<file path="src/rtl/det_pkg.sv">
// +--------------------------------------------------------------------+
// | det_pkg : shared state encoding and defaults for det_window_counter |
// | Rev 1.0                                                             |
// +--------------------------------------------------------------------+
`default_nettype none

package det_pkg;

  localparam int DET_WINDOW = 16;
  localparam int DET_CNT_W  = 8;
  localparam int DET_THRESH = 3;
  localparam int DET_WIN_W  = 16;

  typedef enum logic [1:0] {
    IDLE   = 2'b00,
    RUN    = 2'b01,
    REPORT = 2'b10
  } det_state_t;

endpackage

`default_nettype wire

</file>
<file path="src/rtl/det_window_counter_sat_counter.sv">
// +--------------------------------------------------------------------+
// | sat_counter : CNT_W-bit saturating up-counter with clear/enable     |
// | Rev 1.0                                                             |
// +--------------------------------------------------------------------+
`default_nettype none

module sat_counter
  import det_pkg::*;
#(
  parameter int CNT_W = DET_CNT_W
) (
  input  logic             clk,
  input  logic             reset,
  input  logic             i_clr,
  input  logic             i_en,
  output logic [CNT_W-1:0] o_count,
  output logic             o_sat
);

  logic [CNT_W-1:0] r_count;
  logic             r_sat;
  logic [CNT_W-1:0] w_count_nxt;
  logic             w_sat_nxt;

  // Outputs look ahead by one cycle so a caller can capture the total
  // including the increment requested in the current cycle.
  always_comb begin
    w_count_nxt = r_count;
    w_sat_nxt   = r_sat;
    if (i_en) begin
      if (r_count == '1) begin
        w_sat_nxt = 1'b1;
      end else begin
        w_count_nxt = r_count + CNT_W'(1);
      end
    end
  end

  always_ff @(posedge clk) begin
    if (reset || i_clr) begin
      r_count <= '0;
      r_sat   <= 1'b0;
    end else begin
      r_count <= w_count_nxt;
      r_sat   <= w_sat_nxt;
    end
  end

  assign o_count = w_count_nxt;
  assign o_sat   = w_sat_nxt;

endmodule

`default_nettype wire

</file>
<file path="src/rtl/det_window_counter.sv">
// +--------------------------------------------------------------------+
// | det_window_counter : counts detector hits over a WINDOW-cycle span  |
// | Option macro: AUTO_RESTART_EN (re-arm window after handshake)       |
// | Rev 1.0                                                             |
// +--------------------------------------------------------------------+
`default_nettype none

module det_window_counter
  import det_pkg::*;
#(
  parameter int WINDOW = DET_WINDOW,
  parameter int CNT_W  = DET_CNT_W,
  parameter int THRESH = DET_THRESH
) (
  input  logic             clk,
  input  logic             reset,
  input  logic             start,
  input  logic             det_in,
  output logic             busy,
  output logic             res_valid,
  input  logic             res_ready,
  output logic [CNT_W-1:0] result,
  output logic             alarm,
  output logic             sat
);

  localparam logic [DET_WIN_W-1:0] c_WIN_LOAD = DET_WIN_W'(WINDOW - 1);
  localparam logic [CNT_W-1:0]     c_THRESH   = CNT_W'(THRESH);

  det_state_t           r_state;
  det_state_t           w_state_nxt;
  logic [DET_WIN_W-1:0] r_win;
  logic                 w_clr;
  logic                 w_en;
  logic                 w_last;
  logic [CNT_W-1:0]     w_cnt;
  logic                 w_cnt_sat;
  logic [CNT_W-1:0]     r_result;
  logic                 r_alarm;
  logic                 r_sat;

  always_ff @(posedge clk) begin
    if (reset) begin
      r_state <= IDLE;
    end else begin
      r_state <= w_state_nxt;
    end
  end

  always_comb begin
    w_state_nxt = r_state;
    w_clr       = 1'b0;
    w_en        = 1'b0;
    w_last      = 1'b0;
    case (r_state)
      IDLE: begin
        if (start) begin
          w_state_nxt = RUN;
          w_clr       = 1'b1;
        end
      end
      RUN: begin
        w_en = det_in;
        if (r_win == '0) begin
          w_last      = 1'b1;
          w_state_nxt = REPORT;
        end
      end
      REPORT: begin
        if (res_ready) begin
`ifdef AUTO_RESTART_EN
          w_state_nxt = RUN;
          w_clr       = 1'b1;
`else
          w_state_nxt = IDLE;
`endif
        end
      end
      default: w_state_nxt = IDLE;
    endcase
  end

  always_ff @(posedge clk) begin
    if (reset) begin
      r_win <= '0;
    end else if (w_clr) begin
      r_win <= c_WIN_LOAD;
    end else if (r_state == RUN && r_win != '0) begin
      r_win <= r_win - DET_WIN_W'(1);
    end
  end

  sat_counter #(
    .CNT_W (CNT_W)
  ) u_evt_cnt (
    .clk     (clk),
    .reset   (reset),
    .i_clr   (w_clr),
    .i_en    (w_en),
    .o_count (w_cnt),
    .o_sat   (w_cnt_sat)
  );

  // Captured on the last window cycle so that cycle's sample is included.
  always_ff @(posedge clk) begin
    if (reset) begin
      r_result <= '0;
      r_alarm  <= 1'b0;
      r_sat    <= 1'b0;
    end else if (w_last) begin
      r_result <= w_cnt;
      r_alarm  <= (w_cnt >= c_THRESH);
      r_sat    <= w_cnt_sat;
    end
  end

  assign busy      = (r_state == RUN);
  assign res_valid = (r_state == REPORT);
  assign result    = r_result;
  assign alarm     = r_alarm;
  assign sat       = r_sat;

endmodule

`default_nettype wire
</file>
<file path="config.mk">
export PLATFORM = asap7
export DESIGN_NAME = det_window_counter
export DESIGN_NICKNAME = d
export VERILOG_FILES = /design/src/rtl/det_pkg.sv /design/src/rtl/det_window_counter_sat_counter.sv /design/src/rtl/det_window_counter.sv
export SDC_FILE = /design/constraint.sdc
export NUM_CORES = 1
export LEC_CHECK = 0
export BUFFER_PORTS_ARGS = -buffer_cell BUFx2_ASAP7_75t_R
export CAP_MARGIN = 10
export CORE_UTILIZATION = 50
export CORNER = TC
export DETAILED_ROUTE_END_ITERATION = 7
export PLACE_DENSITY = 0.77
export SYNTH_ARGS = -nofsm -noshare
export SYNTH_HDL_FRONTEND = slang
export SYNTH_SLANG_ARGS = --single-unit
</file>
<file path="constraint.sdc">
# times in ps, capacitances in fF
create_clock -name clk -period 370 [get_ports clk]
set_input_delay 55.5 -clock clk [delete_from_list [all_inputs] [get_ports clk]]
set_output_delay 55.5 -clock clk [all_outputs]
set_load 2 [all_outputs]
</file>
==> results.py, run 1 <==
metrics = {
    "layout": {
        "antenna_cells": 0,
        "fin_nets": 235,
        "area_delta_synth_final_pct": 10.97,
        "final_cell_mix": "37 x INVx1, 37 x DFFHQNx1, 21 x BUFx2",
        "drive_above_1_share": 0.2814,
        "fin_cells": 283,
        "fillCellCount": 271,
        "final_core_util": 0.5849,
    },
    "clock_tree": {
        "clk_pin_slew_ps": 35,
        "hold_buffers": 0,
        "cts_num_sinks": 37,
        "cts_tree": "built",
        "clkLatencyLatePin_ps": 54,
        "htreeDepth": 2,
        "ctsResizeCount": 0,
        "cts-root-buf": "BUFx2",
        "post-cts-setup-buffers": 0,
        "clockBufferDepth": 2,
        "numCtsBuffers": 5,
    },
    "synthesis": {
        "ys_ff_latch": 37,
        "synthesis.area_sq_um": 26.97,
        "synth_seq_area_share": 0.4000,
        "ys_warn_count": 1,
        "yosysUniqueCellTypes": 28,
        "synthArstFlopShare": 0,
        "synthAdderAreaFrac": 0,
        "synth_area_per_cell_sq_um": 0.1260,
        "synthSimpleGateAreaFrac": 0.3022,
        "ys.flop_type": "DFFHQNx1",
        "syn_nets": 219,
        "synth_compound_area_frac": 0.1708,
        "syn_inst": 214,
        "synthXorXnorAreaFrac": 0.04757,
        "synth_comb_area_leader": "simple AND/OR/NAND/NOR gates",
    },
    "floorplanning": {
        "die_w_um": 9.344,
        "die_area_sq_um": 87.31,
        "rows": 26,
        "io_pins": 17,
        "coreArea_sq_um": 51.18,
        "die_y_um": 9.344,
        "start_util": 0.5271,
    },
    "pwr": {
        "power_density_nw_per_um2": 10040,
        "total_leakage_power_nw": 27.04,
        "peakVddDrop_v": 0.001963,
    },
    "route": {
        "vias": 1937,
        "routed_via_density": 6.845,
        "wirelength_um": 451,
        "ant_nets": 0,
        "drt-m2-wl_um": 192,
        "dr.pass1.iters": 4,
        "drc": 0,
        "wl_m3_um": 205,
        "wl_per_cell_um": 1.594,
        "m4WireLength_um": 39,
        "drtIter0Drc": 50,
    },
    "critical_path": {
        "worstPathArrival_ps": 283,
        "crit_path_cell_trace": "INVx1, NAND2x1, INVx1, BUFx2",
        "crit_slowest_cell": "DFFHQNx1",
        "reg2regPathDepth": 5,
        "cp_common_cell": "INVx1",
        "path_class": "register to output port",
        "start_kind": "register",
        "cp_slowest_stage_delay_ps": 78,
        "cp_max_fo": 12,
        "worst_ep_required_time_ps": 315,
        "path_delay_family": "buffers and inverters",
        "cp_num_cells": 4,
        "critPathBufInv": 3,
        "cp-end-kind": "output port",
    },
    "hold_path": {
        "hold_path.class": "input pin to register",
        "min_path_cells": 2,
    },
    "timing": {
        "slew_headroom": 0.7095,
        "grt_setup_unrepaired": "false",
        "min_period_ps": 338.1,
        "max_freq_mhz": 2958,
        "worst_pin_slew_ps": 92.97,
        "timing.hold.ws_ps": 19.81,
        "finalHoldViolCount": 0,
        "setup_slack_ps": 31.94,
        "setup_viol": 0,
        "finClkSkew_ps": 5.411,
        "final.period_utilization": 0.9137,
        "slew_viol_final": 0,
        "fin_tns_setup_ps": 0,
    },
    "placement": {
        "pre_cts_slack_ps": 69.48,
        "place_hpwl_um": 339.9,
        "dp_cells": 275,
        "port_buffers": 16,
        "gp_congestion": 0.5118,
    },
    "global_routing": {
        "grtUsageTotal": 0.06655,
        "grt_pass1_wl_um": 744,
        "grt_pass1_vias": 1698,
        "grt_max_degree": 14,
        "grt_overflow": 0,
    },
    "status": {
        "status": "complete, no violations",
    },
    "job": {
        "cap_viol_max_count": 0,
    },
}
[worst register-to-register path: stages (launching register included)]
cell and delay [ps]:
DFFHQNx1 72, AND4x1 56, AND5x1 75, OR4x1 42
XNOR2x2 30, AND2x2 19
[per-layer routing]
layer,GRT usage,part of all wire
M7,0,0
M6,0,0
M5,0.02545,0.031
M4,0.02016,0.086
M3,0.1213,0.45
M2,0.1584,0.43
[synthesized netlist by cell type, drive strengths merged (2+ instances only)]
cell type  number  area (sq um)
AND2           12         1.050
AND3            9        0.7873
AND4            7        0.7144
AND5            7        0.8165
AO21            8        0.6998
AOI21           8        0.9331
AOI211          2        0.3499
BUF             7        0.5249
DFFHQN         37         10.79
INV            37         1.618
NAND2          11        0.9623
NOR2            7        0.6124
OA21            7        0.7144
OA211           7        0.8165
OAI21           5        0.5832
OR2             4        0.3499
OR3            13         1.137
OR4            10         1.050
OR5             3        0.3499
XNOR2           5        0.8019
XOR2            3        0.4811
[final cells by class]
class	count	area, sq um	share of cell area
Timing Repair Buffer	16	1.166	0.03897
Tap cell	52	1.516	0.05066
Inverter	37	1.618	0.05407
Sequential cell	37	10.79	0.3604
Clock buffer	8	0.8019	0.02679
Multi-Input combinational cell	133	14.04	0.4691
[final timing paths]
| path | startpoint | to | slack, ps |
|---|---|---|---|
| setup / recovery | r_state[0]$_SDFFE_PP0P_ | busy | 32 |
| hold / removal | reset | result[3]$_SDFFE_PP0P_ | 20 |
| setup reg to reg | r_win[0]$_SDFFE_PP0P_ | r_win[10]$_SDFFE_PP0P_ | 66 |
| hold reg to reg | r_win[15]$_SDFFE_PP0P_ | r_win[15]$_SDFFE_PP0P_ | 58 |
[registers in the layout, indices dropped and copies added, names as in the netlist]
signal,flops
sat,1
r_win,16
alarm,1
r_state,2
result,8
u_evt_cnt.r_count,8
u_evt_cnt.r_sat,1
[logic make-up (layout without fill, tap and decap cells)]
logic type                count (synthesis)  after routing
DFF                                      37             37
xor gates and xnor gates                  8              8
and+or+nand+nor                          85             85
AOI/OAI and AO/OA                        40             40
buffers and inverters                    44             61
[power breakdown]
part	internal (W)	switching [W]
sequential	0.000134	0.00000808
combinational	0.0000402	0.0000440
clock	0.0000348	0.0000394
total	0.000209	0.0000915
[stage by stage]
| step | total power, W | instance area (sq um) |
|---|---|---|
| after CTS | 0.0003012 | 29.93 |
| after detailed placement | 0.0002316 | 29.13 |
| after global routing | 0.0003094 | 29.93 |
| final | 0.0003005 | 29.93 |
| after floorplan | 0.0002218 | 26.97 |
| after global placement | 0.0002311 | 29.13 |
Note: power is estimated with default switching activity, not from simulation.
==> inputs of run 2 (changes only) <==
==> constraint.sdc (replaced) <==
# times in ps, capacitances in fF
create_clock -name clk -period 329 [get_ports clk]
set_input_delay 49.35 -clock clk [delete_from_list [all_inputs] [get_ports clk]]
set_output_delay 49.35 -clock clk [all_outputs]
set_load 2 [all_outputs]
==> results.py, run 2 (same netlist as run 1, synthesis figures left out) <==
metrics = {
    "layout": {
        "drive_above_1_share": 0.2966,
        "antenna_cells": 0,
        "fin_nets": 241,
        "area_delta_synth_final_pct": 12.00,
        "multi_input_area_sq_um": 14.04,
        "regArea_sq_um": 10.79,
        "largest_reg_flops": 16,
        "final_cell_mix": "37 x INVx1, 37 x DFFHQNx1, 22 x BUFx2",
        "final_area_sq_um": 30.21,
        "top_register": "r_win",
        "fillCellCount": 300,
    },
    "route": {
        "wl_m3_um": 217,
        "drtIter0Drc": 15,
        "wirelength_um": 456,
        "drc": 0,
        "routed_via_density": 6.514,
        "wl_per_cell_um": 1.583,
        "drt-m2-wl_um": 194,
        "dr.pass1.iters": 2,
        "vias": 1876,
        "ant_nets": 0,
        "m4WireLength_um": 30,
    },
    "timing": {
        "grt_setup_unrepaired": "false",
        "max_freq_mhz": 3332,
        "timing.hold.ws_ps": 16.11,
        "worst_pin_slew_ps": 93.74,
        "finalHoldViolCount": 0,
        "slew_headroom": 0.7071,
        "fin_tns_setup_ps": 0,
        "min_period_ps": 300.2,
        "setup_viol": 0,
        "setup_slack_ps": 28.84,
        "finClkSkew_ps": 4.523,
        "final.period_utilization": 0.9123,
        "slew_viol_final": 0,
    },
    "critical_path": {
        "start_kind": "register",
        "path_class": "register to register",
        "cp_max_fo": 11,
        "worst_ep_required_time_ps": 370,
        "cp-end-kind": "register",
        "worstPathArrival_ps": 341,
    },
    "clock_tree": {
        "hold_buffers": 0,
        "cts-root-buf": "BUFx2",
        "numCtsBuffers": 5,
        "clockBufferDepth": 2,
        "cts_num_sinks": 37,
        "clkLatencyLatePin_ps": 53,
        "htreeDepth": 2,
        "cts_tree": "built",
        "ctsResizeCount": 0,
        "clk_pin_slew_ps": 33,
        "post-cts-setup-buffers": 0,
    },
    "pwr": {
        "p_sw_w": 0.0001010,
        "comb_power_share": 0.310,
        "p_int_w": 0.0002232,
        "power_density_nw_per_um2": 10730,
        "peakVddDrop_v": 0.002099,
        "swShare": 0.3116,
        "total_leakage_power_nw": 27.63,
        "power_frac_clock": 0.203,
        "seq_power_share": 0.487,
    },
    "placement": {
        "place_area_sq_um": 29.66,
        "pre_cts_slack_ps": 31.09,
        "place_hpwl_um": 344.9,
        "port_buffers": 16,
        "gp_congestion": 0.5266,
    },
    "floorplanning": {
        "die_area_sq_um": 87.31,
        "start_util": 0.5271,
        "io_pins": 17,
        "coreArea_sq_um": 51.18,
        "rows": 26,
        "die_w_um": 9.344,
        "die_y_um": 9.344,
    },
    "global_routing": {
        "grtUsageTotal": 0.06795,
        "grt_max_degree": 14,
        "grt_pass1_vias": 1719,
        "grt_overflow": 0,
        "grt_pass1_wl_um": 759,
    },
    "job": {
        "cap_viol_max_count": 0,
    },
    "status": {
        "status": "complete, no violations",
    },
    "hold_path": {
        "hold_path.class": "input pin to register",
    },
}
run 2: layer usage:
metal / up-vias / share of wire / track usage
M4: 17 / 0.066 / 0.02110
M6: 0 / 0 / 0
M1: 780 / - / -
M3: 79 / 0.48 / 0.1260
M5: 0 / 0.029 / 0.02545
M7: - / 0 / 0
M2: 1000 / 0.43 / 0.1593
run 2: power by group through the flow:
stage          combinational [W]  clock (W)  sequential (W)
2_1_floorplan          0.0000847          0        0.000165
3_3_place_gp            0.000100          0        0.000164
3_5_place_dp            0.000101          0        0.000164
4_1_cts                 0.000101  0.0000671        0.000158
5_1_grt                 0.000106  0.0000701        0.000159
6_report                0.000101  0.0000658        0.000158
run 2: per-stage QoR:
step | utilization | cells | total power [W]
2_1_floorplan | - | 214 | 0.0002494
3_3_place_gp | 0.5795 | 281 | 0.0002638
3_5_place_dp | 0.5795 | 281 | 0.0002647
4_1_cts | 0.5903 | 288 | 0.0003262
5_1_grt | 0.5903 | 288 | 0.0003347
6_report | 0.5903 | 288 | 0.0003243
run 2: layout make-up:
class / instances / share of cell area
Timing Repair Buffer: 22 / 0.05598
Inverter: 37 / 0.05357
Multi-Input combinational cell: 133 / 0.4648
Clock buffer: 7 / 0.01834
Sequential cell: 37 / 0.3571
Tap cell: 52 / 0.05019
run 2: worst max-delay path, cell delays in order, from the launching register on:
cell and delay (ps):
DFFHQNx1 68, AND4x1 54, AND5x1 75, OR4x1 42, XNOR2x2 30, AND2x2 19
run 2: path summary, 6_finish.rpt:
path | to | start | depth (start not counted) | slack [ps]
min reg2reg | r_win[15]$_SDFFE_PP0P_ | r_win[15]$_SDFFE_PP0P_ | 1 | 58
max | r_win[10]$_SDFFE_PP0P_ | r_win[2]$_SDFFE_PP0P_ | 5 | 29
max reg2reg | r_win[10]$_SDFFE_PP0P_ | r_win[2]$_SDFFE_PP0P_ | 5 | 29
min | r_state[1]$_SDFFE_PP0P_ | reset | 2 | 16
==> inputs of run 3 (changes only) <==
--- a/config.mk
+++ b/config.mk
@@ -5,12 +5,12 @@
 export SDC_FILE = /design/constraint.sdc
 export NUM_CORES = 1
 export LEC_CHECK = 0
-export BUFFER_PORTS_ARGS = -buffer_cell BUFx2_ASAP7_75t_R
+export BUFFER_PORTS_ARGS = -buffer_cell BUFx4_ASAP7_75t_R
 export CAP_MARGIN = 10
 export CORE_UTILIZATION = 50
 export CORNER = TC
 export DETAILED_ROUTE_END_ITERATION = 7
-export PLACE_DENSITY = 0.77
+export PLACE_DENSITY = 0.8
 export SYNTH_ARGS = -nofsm -noshare
 export SYNTH_HDL_FRONTEND = slang
 export SYNTH_SLANG_ARGS = --single-unit
==> constraint.sdc (replaced) <==
# times in ps, capacitances in fF
create_clock -name clk -period 268 [get_ports clk]
set_input_delay 40.2 -clock clk [delete_from_list [all_inputs] [get_ports clk]]
set_output_delay 40.2 -clock clk [all_outputs]
set_load 2 [all_outputs]
==> results.py, run 3 (same netlist as run 1, synthesis figures left out) <==
metrics = {
    "timing": {
        "finalHoldViolCount": 0,
        "finClkSkew_ps": 5.961,
        "worst_pin_slew_ps": 92.33,
        "fin_tns_setup_ps": 0,
        "slew_viol_final": 0,
        "final.period_utilization": 0.9927,
        "grt_setup_unrepaired": "true",
        "slew_headroom": 0.7115,
        "max_freq_mhz": 3759,
        "min_period_ps": 266.0,
        "timing.hold.ws_ps": 3.773,
        "setup_viol": 0,
    },
    "critical_path": {
        "cp-end-kind": "register",
        "cp_max_fo": 5,
        "worstPathArrival_ps": 316,
        "rrSetupSlack_ps": 2,
        "reg2regPathDepth": 6,
        "rr_endpoint": "r_win[10]$_SDFFE_PP0P_",
        "r2r_start": "r_win[2]$_SDFFE_PP0P_",
        "path_class": "register to register",
        "worst_ep_required_time_ps": 318,
        "start_kind": "register",
    },
    "layout": {
        "largest_reg_flops": 16,
        "drive_above_1_share": 0.4000,
        "multi_input_area_sq_um": 14.30,
        "fillCellCount": 272,
        "regArea_sq_um": 10.80,
        "layout_commonest_cell": "DFFHQNx1",
        "fin_nets": 269,
        "antenna_cells": 0,
        "top_register": "r_win",
        "area_delta_synth_final_pct": 25.24,
        "final_cell_mix": "36 x DFFHQNx1, 35 x INVx1, 33 x BUFx3",
    },
    "clock_tree": {
        "clockBufferDepth": 2,
        "cts-root-buf": "BUFx2",
        "cts_num_sinks": 37,
        "clk_pin_slew_ps": 36,
        "cts_tree": "built",
        "numCtsBuffers": 5,
        "clkLatencyLatePin_ps": 54,
        "htreeDepth": 2,
    },
    "pwr": {
        "total_leakage_power_nw": 34.82,
        "power_density_nw_per_um2": 13590,
        "total_power_w": 0.0004590,
        "peakVddDrop_v": 0.003520,
    },
    "global_routing": {
        "grt_overflow": 0,
        "grt_max_degree": 14,
        "grt_pass1_wl_um": 815,
        "grt_pass1_vias": 1904,
        "grtUsageTotal": 0.07340,
    },
    "floorplanning": {
        "die_w_um": 9.344,
        "io_pins": 17,
        "start_util": 0.5271,
        "die_area_sq_um": 87.31,
        "coreArea_sq_um": 51.18,
        "rows": 26,
        "die_y_um": 9.344,
    },
    "hold_path": {
        "min_path_cells": 2,
        "hold_path_end": "r_state[1]$_SDFFE_PP0P_",
        "holdCritStartpoint": "reset",
        "hold_path.class": "input pin to register",
    },
    "route": {
        "wl_per_cell_um": 1.606,
        "dr.pass1.iters": 4,
        "wirelength_um": 509,
        "drc": 0,
        "drtIter0Drc": 21,
        "routed_via_density": 6.479,
        "vias": 2054,
        "ant_nets": 0,
    },
    "placement": {
        "gp_congestion": 0.5485,
        "place_hpwl_um": 394.7,
        "port_buffers": 16,
    },
    "status": {
        "status": "complete, no violations",
    },
    "job": {
        "cap_viol_max_count": 0,
    },
}
==> run 3: cell count changes in the layout (fill, tap and decap cells not counted), sizes merged <==
cell / previous run / this run
BUF: 29 / 58
==> run 3: how the worst max path moves through the flow <==
stage,start,end,slack (ps),depth (start not counted)
5_1_grt,r_win[2]$_SDFFE_PP0P_,r_win[10]$_SDFFE_PP0P_,-3,6
4_1_cts,r_win[3]$_SDFFE_PP0P_,r_win[7]$_SDFFE_PP0P_,-1,6
3_5_place_dp,r_win[3]$_SDFFE_PP0P_,r_win[10]$_SDFFE_PP0P_,-1,6
6_report,r_win[2]$_SDFFE_PP0P_,r_win[10]$_SDFFE_PP0P_,2,6
3_3_place_gp,u_evt_cnt.r_count[3]$_SDFF_PP0_,result[6]$_SDFFE_PP0P_,4,5
2_1_floorplan,u_evt_cnt.r_count[1]$_SDFF_PP0_,result[6]$_SDFFE_PP0P_,-7,5
==> run 3: final cells by class <==
| class | instances | share of cell area |
|---|---|---|
| inverters | 37 | 0.04877 |
| multi-input cells | 133 | 0.4234 |
| repair buffers | 50 | 0.1381 |
| flip-flops and latches | 37 | 0.3198 |
| clock buffers | 8 | 0.02503 |
| well taps | 52 | 0.04489 |
==> run 3: stage by stage <==
step           setup WS [ps]  cells  instance area (sq um)    util
6_report               1.961    317                  33.78  0.6601
4_1_cts               -1.007    312                  33.24  0.6496
3_3_place_gp           4.194    304                  32.15  0.6282
2_1_floorplan         -7.074    214                  26.99       -
3_5_place_dp          -1.428    304                  32.15  0.6282
5_1_grt               -2.727    317                  33.78  0.6601
==> run 3: what timing repair did <==
item	4_1_cts	5_1_grt
hold buffers	0	0
setup endpoints to repair	4	13
setup buffers	0	5
pin swaps	4	6
gates resized for setup	3	4
==> run 3: report_power, final <==
part / internal (W) / switching, W
combinational: 0.0000838 / 0.0000732
sequential: 0.000185 / 0.00000830
clock: 0.0000537 / 0.0000548
==> run 3: layer usage <==
metal | GRT usage | up-vias | wire [um]
M1 | - | 837 | -
M5 | 0.01909 | 0 | 10
M2 | 0.1480 | 1092 | 179
M3 | 0.1620 | 110 | 275
M7 | 0 | - | 0
M4 | 0.02391 | 15 | 44
M6 | 0 | 0 | 0
==> run 3: worst max-delay path, cell delays in order, from the launching register on <==
cell	delay [ps]
DFFHQNx1	66
AND4x2	49
AND5x2	42
BUFx3	23
OR4x1	25
XNOR2x2	38
AND2x2	19
